==> src/rtl/accumulate_pkg.sv <==
// accumulate_pkg
//   Shared definitions for the partial-sum accumulator: FSM state encoding,
//   job-mode constants and the default widths derived from the PE datapath
//   (DATA_WIDTH operands, BIAS_WIDTH accumulator).
package accumulate_pkg;

   localparam int DATA_WIDTH = 8;
   localparam int BIAS_WIDTH = 32;

   localparam int DEF_NUM_LANES = 3;
   localparam int DEF_PSUM_W    = DATA_WIDTH * 2 + 2;
   localparam int DEF_ACC_W     = BIAS_WIDTH;
   localparam int DEF_LEN_W     = 8;

   typedef enum logic [1:0] {
      ST_IDLE = 2'd0,
      ST_CONV = 2'd1,
      ST_FC   = 2'd2
   } state_t;

   localparam logic MODE_CONV = 1'b0;
   localparam logic MODE_FC   = 1'b1;

endpackage

==> src/rtl/accumulate_pipe_if.sv <==
// accumulate_pipe_if
//   Bundles the job controls, the psum input stream and the result stream of
//   accumulate_pipe.
//   Handshake: a beat transfers on a rising clk edge where in_valid && in_ready;
//   a result transfers where out_valid && out_ready. A valid side holds its
//   payload stable until the transfer happens.
//   Modports: master = producer/consumer side (PE array + writeback),
//             slave  = the accumulator itself.
//   state_dbg exposes the accumulator FSM state for observation.
interface accumulate_pipe_if
   import accumulate_pkg::*;
#(
   parameter int NUM_LANES = DEF_NUM_LANES,
   parameter int PSUM_W    = DEF_PSUM_W,
   parameter int ACC_W     = DEF_ACC_W,
   parameter int LEN_W     = DEF_LEN_W
) ();

   logic                        mode;
   logic [LEN_W-1:0]            fc_len;
   logic [ACC_W-1:0]            bias;
   logic                        in_valid;
   logic                        in_ready;
   logic                        in_last;
   logic [NUM_LANES*PSUM_W-1:0] psum;
   logic                        out_valid;
   logic                        out_ready;
   logic [ACC_W-1:0]            sum;
   logic                        sat_flag;
   logic                        fc_line_done;
   logic                        busy;
   logic [1:0]                  state_dbg;

   modport master (
      output mode, fc_len, bias, in_valid, in_last, psum, out_ready,
      input  in_ready, out_valid, sum, sat_flag, fc_line_done, busy, state_dbg
   );

   modport slave (
      input  mode, fc_len, bias, in_valid, in_last, psum, out_ready,
      output in_ready, out_valid, sum, sat_flag, fc_line_done, busy, state_dbg
   );

endinterface

==> src/rtl/accumulate_pipe_sat_add.sv <==
// sat_add
//   Adds an ACC_W-bit operand (bias or running accumulator) to an
//   ACC_W+1-bit lane sum, with overflow detection and optional clamping.
//   Ports:
//     a      in  ACC_W    bias or accumulator
//     b      in  ACC_W+1  extended lane sum
//     result out ACC_W    clamped (SATURATE=1) or wrapped (SATURATE=0) sum
//     ovf    out 1        sum does not fit in ACC_W bits
module sat_add #(
   parameter int ACC_W    = 32,
   parameter int SIGNED   = 0,
   parameter int SATURATE = 1
) (
   input  logic [ACC_W-1:0] a,
   input  logic [ACC_W:0]   b,
   output logic [ACC_W-1:0] result,
   output logic             ovf
);

   // Two guard bits: b is already one bit wider than a, so the exact sum
   // needs ACC_W+2 bits to never wrap internally.
   localparam int W = ACC_W + 2;

   logic [W-1:0] a_x;
   logic [W-1:0] b_x;
   logic [W-1:0] full;
   logic [2:0]   top;

   always_comb begin
      if (SIGNED != 0) begin
         a_x = {{2{a[ACC_W-1]}}, a};
         b_x = {b[ACC_W], b};
      end else begin
         a_x = {2'b00, a};
         b_x = {1'b0, b};
      end
      full = a_x + b_x;
      top  = full[W-1:ACC_W-1];

      if (SIGNED != 0) begin
         // Representable only when the guard bits replicate the sign bit.
         ovf = !((&top) || !(|top));
      end else begin
         ovf = |top[2:1];
      end

      if (ovf && (SATURATE != 0)) begin
         if (SIGNED != 0) begin
            result = full[W-1] ? {1'b1, {(ACC_W-1){1'b0}}} : {1'b0, {(ACC_W-1){1'b1}}};
         end else begin
            result = {ACC_W{1'b1}};
         end
      end else begin
         result = full[ACC_W-1:0];
      end
   end

endmodule

==> src/rtl/accumulate_pipe.sv <==
// accumulate_pipe
//   Reduces NUM_LANES partial sums per beat and adds a bias. CONV jobs emit
//   one result per beat; FC jobs accumulate fc_len beats (or up to in_last)
//   into one result per line.
//   Ports:
//     clk  in  rising-edge clock
//     rst  in  asynchronous active-low reset
//     bus  accumulate_pipe_if.slave: job controls (mode, fc_len, bias),
//          psum beat stream (in_valid/in_ready/in_last/psum), result stream
//          (out_valid/out_ready/sum/sat_flag), fc_line_done pulse, busy and
//          state_dbg.
module accumulate_pipe
   import accumulate_pkg::*;
#(
   parameter int NUM_LANES = DEF_NUM_LANES,
   parameter int PSUM_W    = DEF_PSUM_W,
   parameter int ACC_W     = DEF_ACC_W,
   parameter int LEN_W     = DEF_LEN_W,
   parameter int SIGNED    = 0,
   parameter int SATURATE  = 1
) (
   input logic              clk,
   input logic              rst,
   accumulate_pipe_if.slave bus
);

   state_t           state_q, state_d;
   logic [ACC_W-1:0] acc_q, acc_d;
   logic [LEN_W-1:0] beat_cnt_q, beat_cnt_d;
   logic [LEN_W-1:0] fc_len_q, fc_len_d;
   logic             line_sat_q, line_sat_d;
   logic             out_valid_q, out_valid_d;
   logic [ACC_W-1:0] sum_q, sum_d;
   logic             sat_flag_q, sat_flag_d;
   logic             fc_line_done_q, fc_line_done_d;

   logic [ACC_W:0]   lane_sum;
   logic [ACC_W-1:0] add_a;
   logic [ACC_W-1:0] add_res;
   logic             add_ovf;
   logic             fc_beat;
   logic             fc_cont;
   logic [LEN_W-1:0] len_src;
   logic [LEN_W:0]   len_eff;
   logic [LEN_W:0]   cnt_next;
   logic             line_end;
   logic             sat_res;
   logic             in_ready_w;
   logic             accept;

   function automatic logic [ACC_W:0] ext_lane(input logic [PSUM_W-1:0] v);
      if (SIGNED != 0) begin
         return {{(ACC_W + 1 - PSUM_W){v[PSUM_W-1]}}, v};
      end else begin
         return {{(ACC_W + 1 - PSUM_W){1'b0}}, v};
      end
   endfunction

   always_comb begin
      lane_sum = '0;
      for (int i = 0; i < NUM_LANES; i++) begin
         lane_sum = lane_sum + ext_lane(bus.psum[i*PSUM_W +: PSUM_W]);
      end
   end

   // A beat belongs to an FC line when we are already in FC, or when it
   // opens an FC job from IDLE. fc_cont marks beats after the first of a line.
   assign fc_beat = (state_q == ST_FC) || ((state_q == ST_IDLE) && (bus.mode == MODE_FC));
   assign fc_cont = (state_q == ST_FC) && (beat_cnt_q != '0);

   // The first beat of a line decides its length from the live fc_len.
   assign len_src  = fc_cont ? fc_len_q : bus.fc_len;
   assign len_eff  = (len_src == '0) ? (LEN_W + 1)'(1) : {1'b0, len_src};
   assign cnt_next = {1'b0, beat_cnt_q} + (LEN_W + 1)'(1);
   assign line_end = bus.in_last || (cnt_next == len_eff);

   assign add_a   = fc_cont ? acc_q : bus.bias;
   assign sat_res = add_ovf || (fc_cont && line_sat_q);

   sat_add #(
      .ACC_W   (ACC_W),
      .SIGNED  (SIGNED),
      .SATURATE(SATURATE)
   ) u_sat_add (
      .a     (add_a),
      .b     (lane_sum),
      .result(add_res),
      .ovf   (add_ovf)
   );

   // Non-final FC beats never touch the output register, so they may be
   // taken even while a result is stalled downstream.
   assign in_ready_w = !out_valid_q || bus.out_ready || (fc_beat && !line_end);
   assign accept     = bus.in_valid && in_ready_w;

   always_comb begin
      state_d        = state_q;
      acc_d          = acc_q;
      beat_cnt_d     = beat_cnt_q;
      fc_len_d       = fc_len_q;
      line_sat_d     = line_sat_q;
      out_valid_d    = out_valid_q && !bus.out_ready;
      sum_d          = sum_q;
      sat_flag_d     = sat_flag_q;
      fc_line_done_d = 1'b0;

      if (accept) begin
         if (!fc_beat) begin
            sum_d       = add_res;
            sat_flag_d  = add_ovf;
            out_valid_d = 1'b1;
            state_d     = bus.in_last ? ST_IDLE : ST_CONV;
         end else begin
            if (!fc_cont) begin
               fc_len_d = bus.fc_len;
            end
            if (line_end) begin
               sum_d          = add_res;
               sat_flag_d     = sat_res;
               out_valid_d    = 1'b1;
               fc_line_done_d = 1'b1;
               acc_d          = '0;
               beat_cnt_d     = '0;
               line_sat_d     = 1'b0;
               state_d        = bus.in_last ? ST_IDLE : ST_FC;
            end else begin
               acc_d      = add_res;
               line_sat_d = sat_res;
               beat_cnt_d = beat_cnt_q + LEN_W'(1);
               state_d    = ST_FC;
            end
         end
      end
   end

   always_ff @(posedge clk or negedge rst) begin
      if (!rst) begin
         state_q        <= ST_IDLE;
         acc_q          <= '0;
         beat_cnt_q     <= '0;
         fc_len_q       <= '0;
         line_sat_q     <= 1'b0;
         out_valid_q    <= 1'b0;
         sum_q          <= '0;
         sat_flag_q     <= 1'b0;
         fc_line_done_q <= 1'b0;
      end else begin
         state_q        <= state_d;
         acc_q          <= acc_d;
         beat_cnt_q     <= beat_cnt_d;
         fc_len_q       <= fc_len_d;
         line_sat_q     <= line_sat_d;
         out_valid_q    <= out_valid_d;
         sum_q          <= sum_d;
         sat_flag_q     <= sat_flag_d;
         fc_line_done_q <= fc_line_done_d;
      end
   end

   assign bus.in_ready     = in_ready_w;
   assign bus.out_valid    = out_valid_q;
   assign bus.sum          = sum_q;
   assign bus.sat_flag     = sat_flag_q;
   assign bus.fc_line_done = fc_line_done_q;
   assign bus.busy         = (state_q != ST_IDLE);
   assign bus.state_dbg    = state_q;

endmodule
==> src/flat_wrapper.sv <==
// flat-port wrapper written by rule: the top's interface ports become plain ports
module accumulate_pipe_flat import accumulate_pkg::*;
#(
   parameter int NUM_LANES = DEF_NUM_LANES,
   parameter int PSUM_W    = DEF_PSUM_W,
   parameter int ACC_W     = DEF_ACC_W,
   parameter int LEN_W     = DEF_LEN_W,
   parameter int SIGNED    = 0,
   parameter int SATURATE  = 1
)
  (clk, rst, bus_mode, bus_fc_len, bus_bias, bus_in_valid, bus_in_last, bus_psum, bus_out_ready, bus_in_ready, bus_out_valid, bus_sum, bus_sat_flag, bus_fc_line_done, bus_busy, bus_state_dbg);
  accumulate_pipe_if #(.NUM_LANES(NUM_LANES), .PSUM_W(PSUM_W), .ACC_W(ACC_W), .LEN_W(LEN_W)) bus_i ();
  input logic clk;
  input logic rst;
  input wire logic [$bits(bus_i.mode)-1:0] bus_mode;
  input wire logic [$bits(bus_i.fc_len)-1:0] bus_fc_len;
  input wire logic [$bits(bus_i.bias)-1:0] bus_bias;
  input wire logic [$bits(bus_i.in_valid)-1:0] bus_in_valid;
  input wire logic [$bits(bus_i.in_last)-1:0] bus_in_last;
  input wire logic [$bits(bus_i.psum)-1:0] bus_psum;
  input wire logic [$bits(bus_i.out_ready)-1:0] bus_out_ready;
  output wire logic [$bits(bus_i.in_ready)-1:0] bus_in_ready;
  output wire logic [$bits(bus_i.out_valid)-1:0] bus_out_valid;
  output wire logic [$bits(bus_i.sum)-1:0] bus_sum;
  output wire logic [$bits(bus_i.sat_flag)-1:0] bus_sat_flag;
  output wire logic [$bits(bus_i.fc_line_done)-1:0] bus_fc_line_done;
  output wire logic [$bits(bus_i.busy)-1:0] bus_busy;
  output wire logic [$bits(bus_i.state_dbg)-1:0] bus_state_dbg;
  assign bus_i.mode = bus_mode;
  assign bus_i.fc_len = bus_fc_len;
  assign bus_i.bias = bus_bias;
  assign bus_i.in_valid = bus_in_valid;
  assign bus_i.in_last = bus_in_last;
  assign bus_i.psum = bus_psum;
  assign bus_i.out_ready = bus_out_ready;
  assign bus_in_ready = bus_i.in_ready;
  assign bus_out_valid = bus_i.out_valid;
  assign bus_sum = bus_i.sum;
  assign bus_sat_flag = bus_i.sat_flag;
  assign bus_fc_line_done = bus_i.fc_line_done;
  assign bus_busy = bus_i.busy;
  assign bus_state_dbg = bus_i.state_dbg;
  accumulate_pipe #(.NUM_LANES(NUM_LANES), .PSUM_W(PSUM_W), .ACC_W(ACC_W), .LEN_W(LEN_W), .SIGNED(SIGNED), .SATURATE(SATURATE)) u_core (.clk(clk), .rst(rst), .bus(bus_i));
endmodule
==> config.mk <==
export PLATFORM = asap7
export DESIGN_NAME = accumulate_pipe_flat
export DESIGN_NICKNAME = d
export VERILOG_FILES = /design/src/rtl/accumulate_pkg.sv /design/src/rtl/accumulate_pipe_if.sv /design/src/rtl/accumulate_pipe_sat_add.sv /design/src/rtl/accumulate_pipe.sv /design/src/flat_wrapper.sv
export SDC_FILE = /design/constraint.sdc
export NUM_CORES = 1
export LEC_CHECK = 0
export ABC_CLOCK_PERIOD_IN_PS = 1840
export BUFFER_PORTS_ARGS = -buffer_cell BUFx2_ASAP7_75t_R
export CAP_MARGIN = 20
export CORE_ASPECT_RATIO = 0.6
export CORE_MARGIN = 1
export CORE_UTILIZATION = 64
export CORNER = BC
export CTS_BUF_LIST = BUFx4_ASAP7_75t_R BUFx8_ASAP7_75t_R BUFx16f_ASAP7_75t_R
export DETAILED_ROUTE_END_ITERATION = 6
export PLACE_DENSITY = 0.88
export SLEW_MARGIN = 20
export SYNTH_ARGS = -nofsm -noshare
export SYNTH_HDL_FRONTEND = slang
export SYNTH_SLANG_ARGS = --single-unit
==> constraint.sdc <==
# times in ps, capacitances in fF
create_clock -name clk -period 1840 [get_ports clk]
set_input_delay 92 -clock clk [delete_from_list [all_inputs] [get_ports clk]]
set_output_delay 92 -clock clk [all_outputs]
set_load 5 [all_outputs]
==> results_dict.tcl, run 1 <==
set metrics [dict create \
    cts_setup_buffers 0 \
    track_usage 0.1279 \
    ff2ff_path_depth 21 \
    fin_crit_sh 0.3557 \
    synth_compound_area_frac 0.2799 \
    die_area_um2 276.7 \
    yosys_warnings 1 \
    min_path_type "flip-flop to flip-flop" \
    clk_pin_slew_ps 20 \
    crit_slowest_cell "AO211x2" \
    yosys.cell_types.count 55 \
    cts_made_buffers 9 \
    crit_family "compound AO/OA/AOI/OAI gates" \
    whs_path_depth 1 \
    leakage_uw 0.09007 \
    clock_latency_ps 50 \
    cp.depth 21 \
    fin_nets 1370 \
    yosys.area_share.simple 0.2539 \
    worstPathCellList "AND4x1, AO211x2, AO21x1, NAND2x1, FAx1, INVx1, AO21x1, AO21x1, OA21x2, MAJx2, MAJx2, AOI221x1, OA31x2, AO221x1, AND4x2, OA21x2, AO21x2, AOI21x1, OR4x1, OA211x2, AOI21x1" \
    path_class "flip-flop to flip-flop" \
    core_um2 208.0 \
    worst_pin_slew_ps 219.4 \
    wl_per_cell_um 2.181 \
    cts.sinks 86 \
    critPathRequiredTime_ps 1875 \
    io-pin-count 139 \
    wirelength_um 2947 \
    fin_skew_ps 3.961 \
    grt_max_degree 60 \
    vdd_ir_drop_max_mv 1.092 \
    syn_to_final_growth_pct 10.97 \
    n_fill_cell 1074 \
    rows 41 \
    fin_tns_setup_ps 0 \
    powerDensity_nw_per_um2 3681 \
    finalCriticalPeriod_ps 654.5 \
    synth_comb_area_leader "compound AO/OA/AOI/OAI gates" \
    endpoint_kind "flip-flop" \
    dp.cells 1335 \
    cp_slowest_stage_delay_ps 71 \
    start_util 0.6538 \
    cts.path.max_buffers 2 \
    crit_fanout 40 \
    crit_buf_inv 1 \
    slew_violations 0 \
    antenna_cells 0 \
    async_reset_ff_frac 1.000 \
    critPathLaunchType "flip-flop" \
    yosys_most_used_dff "DFFASRHQNx1" \
    cts_resized 0 \
    viasPerCell 8.070 \
    drt_iter0_drc 274 \
    drtAntennaViolNets 0 \
    final_cells 1351 \
    drc_errors 0 \
    firstDrtPassIters 4 \
    grt_first_pass_wirelength_um 4685 \
    rsz0062_at_grt "false" \
    synthAdderAreaFrac 0.04963 \
    relSlewSlack 0.3143 \
    synth_cells 1067 \
    grt_pass1_vias 9644 \
    status "finished, final reports clean" \
    avgSynthCellArea_um2 0.1275 \
    ys_seq_elements 86 \
    yosysSeqAreaShare 0.2397 \
    portBuffers 138 \
    cp_common_cell "AO21x1" \
    setup_viol 0 \
    drive_gt1_frac 0.4129 \
    synth-xor-area-share 0.1243 \
    h-tree-depth 3 \
    vias 10902 \
    max_freq_mhz 1528 \
    grt_overflow 0 \
    synth_area_um2 136.0 \
    fp.dieW_um 20.82 \
    cap_viol_max_count 0 \
    die_h_um 13.29 \
    cts_root_buf "BUFx4" \
    hpwl_um 2389 \
    place_congestion 0.6302 \
    cts_hold_buf 0 \
    worstPathArrival_ps 689 \
    hold_viol_final 0 \
    cts_tree "done" \
]
==> path summary, 6_finish.rpt <==
kind,start,end,slack [ps]
setup / recovery,u_core.beat_cnt_q[0]$_DFFE_PN0P_,u_core.bus.sat_flag$_DFFE_PN0P_,1186
max in group asynchronous,rst,u_core.bus.sum[12]$_DFFE_PN0P_,1682
hold reg to reg,u_core.acc_q[3]$_DFFE_PN0P_,u_core.acc_q[3]$_DFFE_PN0P_,38
setup reg to reg,u_core.beat_cnt_q[0]$_DFFE_PN0P_,u_core.bus.sat_flag$_DFFE_PN0P_,1186
hold / removal,u_core.acc_q[3]$_DFFE_PN0P_,u_core.acc_q[3]$_DFFE_PN0P_,38
min in group asynchronous,rst,u_core.bus.sum[0]$_DFFE_PN0P_,51
==> per-stage QoR <==
| step | area, µm² | hold slack, ps | util | total power, µW | setup slack (ps) |
|---|---|---|---|---|---|
| after floorplan | 139.7 | 36.65 | - | 460.0 | 1133 |
| after global placement | 149.2 | 37.74 | 0.7172 | 504.0 | 1180 |
| after detailed placement | 149.2 | 37.83 | 0.7172 | 508.8 | 1167 |
| after CTS | 150.9 | 38.10 | 0.7255 | 552.7 | 1191 |
| after global routing | 150.9 | 38.71 | 0.7255 | 571.8 | 1166 |
| final | 150.9 | 38.38 | 0.7255 | 555.5 | 1186 |
==> worst reg2reg max path, delay by kind of cell (launching register included) <==
kind            cells  stage delay [ps]
compound gates     13              337
buf+inv             1               19
flops               1               69
simple gates        4              145
fa+ha+maj           3               70
==> sequential cells by signal, summed over array words and instances (netlist names) <==
signal,cells
u_core.beat_cnt_q,8
u_core.bus.state_dbg,2
u_core.line_sat_q,1
u_core.acc_q,32
u_core.bus.sat_flag,1
u_core.bus.fc_line_done,1
u_core.bus.out_valid,1
u_core.fc_len_q,8
u_core.bus.sum,32
==> Yosys cell counts (7+ instances only) <==
master	number	share of area
OR2x2	25	0.016
AO32x1	11	0.0094
AND3x1	44	0.028
OA211x2	14	0.012
BUFx3	7	0.0045
OAI21x1	31	0.027
AND4x1	13	0.0098
NOR2x1	49	0.032
XNOR2x2	59	0.070
OR3x1	30	0.019
NAND3x1	10	0.012
AO221x1	10	0.011
AO21x1	107	0.069
OA21x2	63	0.047
AOI211x1	8	0.010
MAJx2	41	0.040
NAND2x1	67	0.043
AOI21x1	34	0.029
BUFx2	29	0.016
NOR3x1	8	0.0094
AND2x2	87	0.056
OR4x1	17	0.013
XOR2x2	41	0.048
AO22x1	8	0.0077
OAI22x1	13	0.014
AO211x2	8	0.014
INVx1	90	0.029
DFFASRHQNx1	86	0.24
==> per-layer routing <==
| layer | track usage | wire length, µm | up-vias |
|---|---|---|---|
| M1 | - | - | 4040 |
| M2 | 0.3290 | 1071 | 5789 |
| M3 | 0.2252 | 1256 | 975 |
| M4 | 0.05134 | 530 | 98 |
| M5 | 0.02706 | 89 | 0 |
| M6 | 0 | 0 | 0 |
| M7 | 0 | 0 | - |
==> logic make-up after synthesis <==
family / after synthesis
adder cells (fa/ha/maj): 48
AO/OA/AOI/OAI: 332
XOR/XNOR: 105
flip-flops: 86
buffers and inverters: 129
other: 1
AND/OR/NAND/NOR: 366
==> power by group <==
part	total, µW	internal [µW]	switching, µW
registers	132	107	25.3
clock network	45.3	19.3	25.9
logic	378	187	191
total	556	313	242
==> area by class of cell <==
cell class | count | area (µm²) | area share
clock buffers | 12 | 1.371 | 0.009080
clock inverters | 4 | 0.3645 | 0.002415
inverters | 90 | 3.937 | 0.02608
multi-input cells | 851 | 96.27 | 0.6378
flip-flops and latches | 86 | 32.60 | 0.2160
well taps | 82 | 2.391 | 0.01584
tie cells | 86 | 3.762 | 0.02492
repair buffers | 140 | 10.24 | 0.06781
==> placed cells by master, fill, tap and decap left out, types with 49 or more instances in the layout <==
cell | netlist | final
AND2x2 | 87 | 87
AO21x1 | 107 | 107
BUFx2 | 29 | 138
DFFASRHQNx1 | 86 | 86
INVx1 | 90 | 90
NAND2x1 | 67 | 67
NOR2x1 | 49 | 49
OA21x2 | 63 | 63
TIEHIx1 | 1 | 86
XNOR2x2 | 59 | 59
Power figures use the tool's default switching activity.
==> run 2: changes to the inputs <==
Settings changed: ABC_CLOCK_PERIOD_IN_PS 1840 to 590, CORE_UTILIZATION 64 to 54, PLACE_DENSITY 0.88 to 0.8.
Clock period 1840 ps to 590 ps, I/O delays scaled along.
==> results_dict.tcl, run 2 (synthesized netlist as in run 1, its figures left out) <==
set metrics [dict create \
    status "finished, final reports clean" \
    fp.dieW_um 22.49 \
    start_util 0.5484 \
    die_area_um2 321.4 \
    critPathRequiredTime_ps 626 \
    grt_overflow 0 \
    clkPwrFrac 0.078 \
    powerDensity_nw_per_um2 11420 \
    layout_common_cells "BUFx2, AO21x1, INVx1" \
    fin_crit_sh 0.9719 \
    cts_resized 0 \
    fin_tns_setup_ps 0 \
    clock_latency_ps 50 \
    rows 45 \
    worst_pin_slew_ps 170.7 \
    cap_viol_max_count 0 \
    antenna_cells 0 \
    max_freq_mhz 1744 \
    track_usage 0.1130 \
    critPathLaunchType "flip-flop" \
    viasPerCell 7.893 \
    worstPathCellList "AND4x1, AOI211x1, AND2x2, AO21x1, NAND2x1, FAx1, INVx1, AO21x1, AO21x1, OA21x2, MAJx2, FAx1, MAJx2, MAJx2, AO221x1, AND2x2, AND4x1, OR3x1, AOI21x1, AOI211x1, OA211x2, XNOR2x1, OA31x2" \
    dp_slack_ps -2.179 \
    fin_nets 1394 \
    endpoint_kind "flip-flop" \
    leakage_uw 0.09223 \
    min_path_type "input pin to asynchronous set/reset pin" \
    cts_tree "done" \
    io-pin-count 139 \
    cp_slowest_stage_delay_ps 54 \
    grt_pass1_vias 9856 \
    worstSetupStartpoint "u_core.beat_cnt_q[2]$_DFFE_PN0P_" \
    setup_viol 0 \
    cts.path.max_buffers 2 \
    dp.cells 1358 \
    die_h_um 14.29 \
    drc_errors 0 \
    core_um2 248.0 \
    worstPathArrival_ps 610 \
    path_class "flip-flop to flip-flop" \
    hpwl_um 2469 \
    finalCriticalPeriod_ps 573.4 \
    final_cells 1383 \
    crit_slowest_cell "DFFASRHQNx1" \
    vias 10916 \
    syn_to_final_growth_pct 12.81 \
    cts.sinks 86 \
    power_frac_comb 0.691 \
    p_switching_uw 761.4 \
    drive_gt1_frac 0.4285 \
    fin_skew_ps 4.620 \
    cts_made_buffers 9 \
    rsz0062_at_grt "false" \
    netSwitchingFraction 0.4347 \
    grt_first_pass_wirelength_um 4819 \
    wl_per_cell_um 2.182 \
    h-tree-depth 3 \
    portBuffers 138 \
    cts_root_buf "BUFx4" \
    r2r_start "u_core.beat_cnt_q[2]$_DFFE_PN0P_" \
    fin_hold_ws_ps 1.311 \
    crit_fanout 6 \
    firstDrtPassIters 6 \
    slew_violations 0 \
    wirelength_um 3018 \
    relSlewSlack 0.4667 \
    p_seq_frac 0.232 \
    drt_iter0_drc 238 \
    clk_pin_slew_ps 21 \
    place_congestion 0.5933 \
    intPower_uw 990.2 \
    grt_max_degree 60 \
    vdd_ir_drop_max_mv 4.026 \
    final_common_cell "BUFx2" \
    hold_viol_final 0 \
    drtAntennaViolNets 0 \
    layout_setup_ws_ps 16.56 \
]
-- run 2: cell count changes in the layout (fill, tap and decap cells not counted), sizes merged --
cell  before  now
BUF      152  175
INV       94   95
-- run 2: per-layer routing --
layer  wire (µm)  track usage  part of all wire
M2          1209       0.2989              0.40
M6             6     0.002177            0.0020
M4           421      0.03704              0.14
M5            90      0.02388             0.030
M7             0            0                 0
M3          1289       0.1945              0.43
-- run 2: through the flow --
stage	total power, µW	area (µm²)	utilization
after floorplan	1467	141.4	-
after global placement	1601	151.1	0.6093
after detailed placement	1614	151.1	0.6093
after CTS	1747	153.4	0.6187
after global routing	1808	153.4	0.6187
final	1752	153.4	0.6187
-- run 2: final timing paths --
check,end,slack [ps],cells past startpoint
min reg2reg,u_core.acc_q[5]$_DFFE_PN0P_,39,1
max reg2reg,u_core.bus.sum[25]$_DFFE_PN0P_,17,23
max,u_core.bus.sum[25]$_DFFE_PN0P_,17,23
min in group clk,u_core.acc_q[26]$_DFFE_PN0P_,5,2
max in group asynchronous,u_core.acc_q[28]$_DFFE_PN0P_,478,3
min,u_core.fc_len_q[4]$_DFFE_PN0P_,1,2
-- run 2: repair_timing --
| item | 4_1_cts | 5_1_grt |
|---|---|---|
| hold buffers | 9 | 0 |
| setup buffers | 0 | 0 |
| endpoints found under the setup margin | 0 | 0 |
| endpoints found under the hold margin | 35 | 0 |
-- run 2: final cells by class --
cell class,count,area (µm²)
Fill cell,1402,94.57
Clock inverter,5,0.3937
Inverter,90,3.951
Multi-Input combinational cell,851,96.52
Sequential cell,86,32.60
Timing Repair Buffer,164,12.32
Clock buffer,11,1.268
Tap cell,90,2.624
Tie cell,86,3.762
-- run 2: worst max-delay path, delay by kind of cell, from the launching register on --
kind                       cells  cell delay [ps]
buffers and inverters          1               19
DFF                            1               54
and+or+nand+nor                6              129
xor gates and xnor gates       1               13
AOI/OAI and AO/OA             10              235
adders and majority gates      5              102
-- run 2: power by group through the flow --
| stage | registers (µW) | logic [µW] | clock network [µW] |
|---|---|---|---|
| after global placement | 410 | 1190 | 0 |
| final | 406 | 1210 | 136 |
| after floorplan | 400 | 1070 | 0 |
| after detailed placement | 411 | 1200 | 0 |
| after CTS | 405 | 1210 | 136 |
| after global routing | 411 | 1250 | 143 |
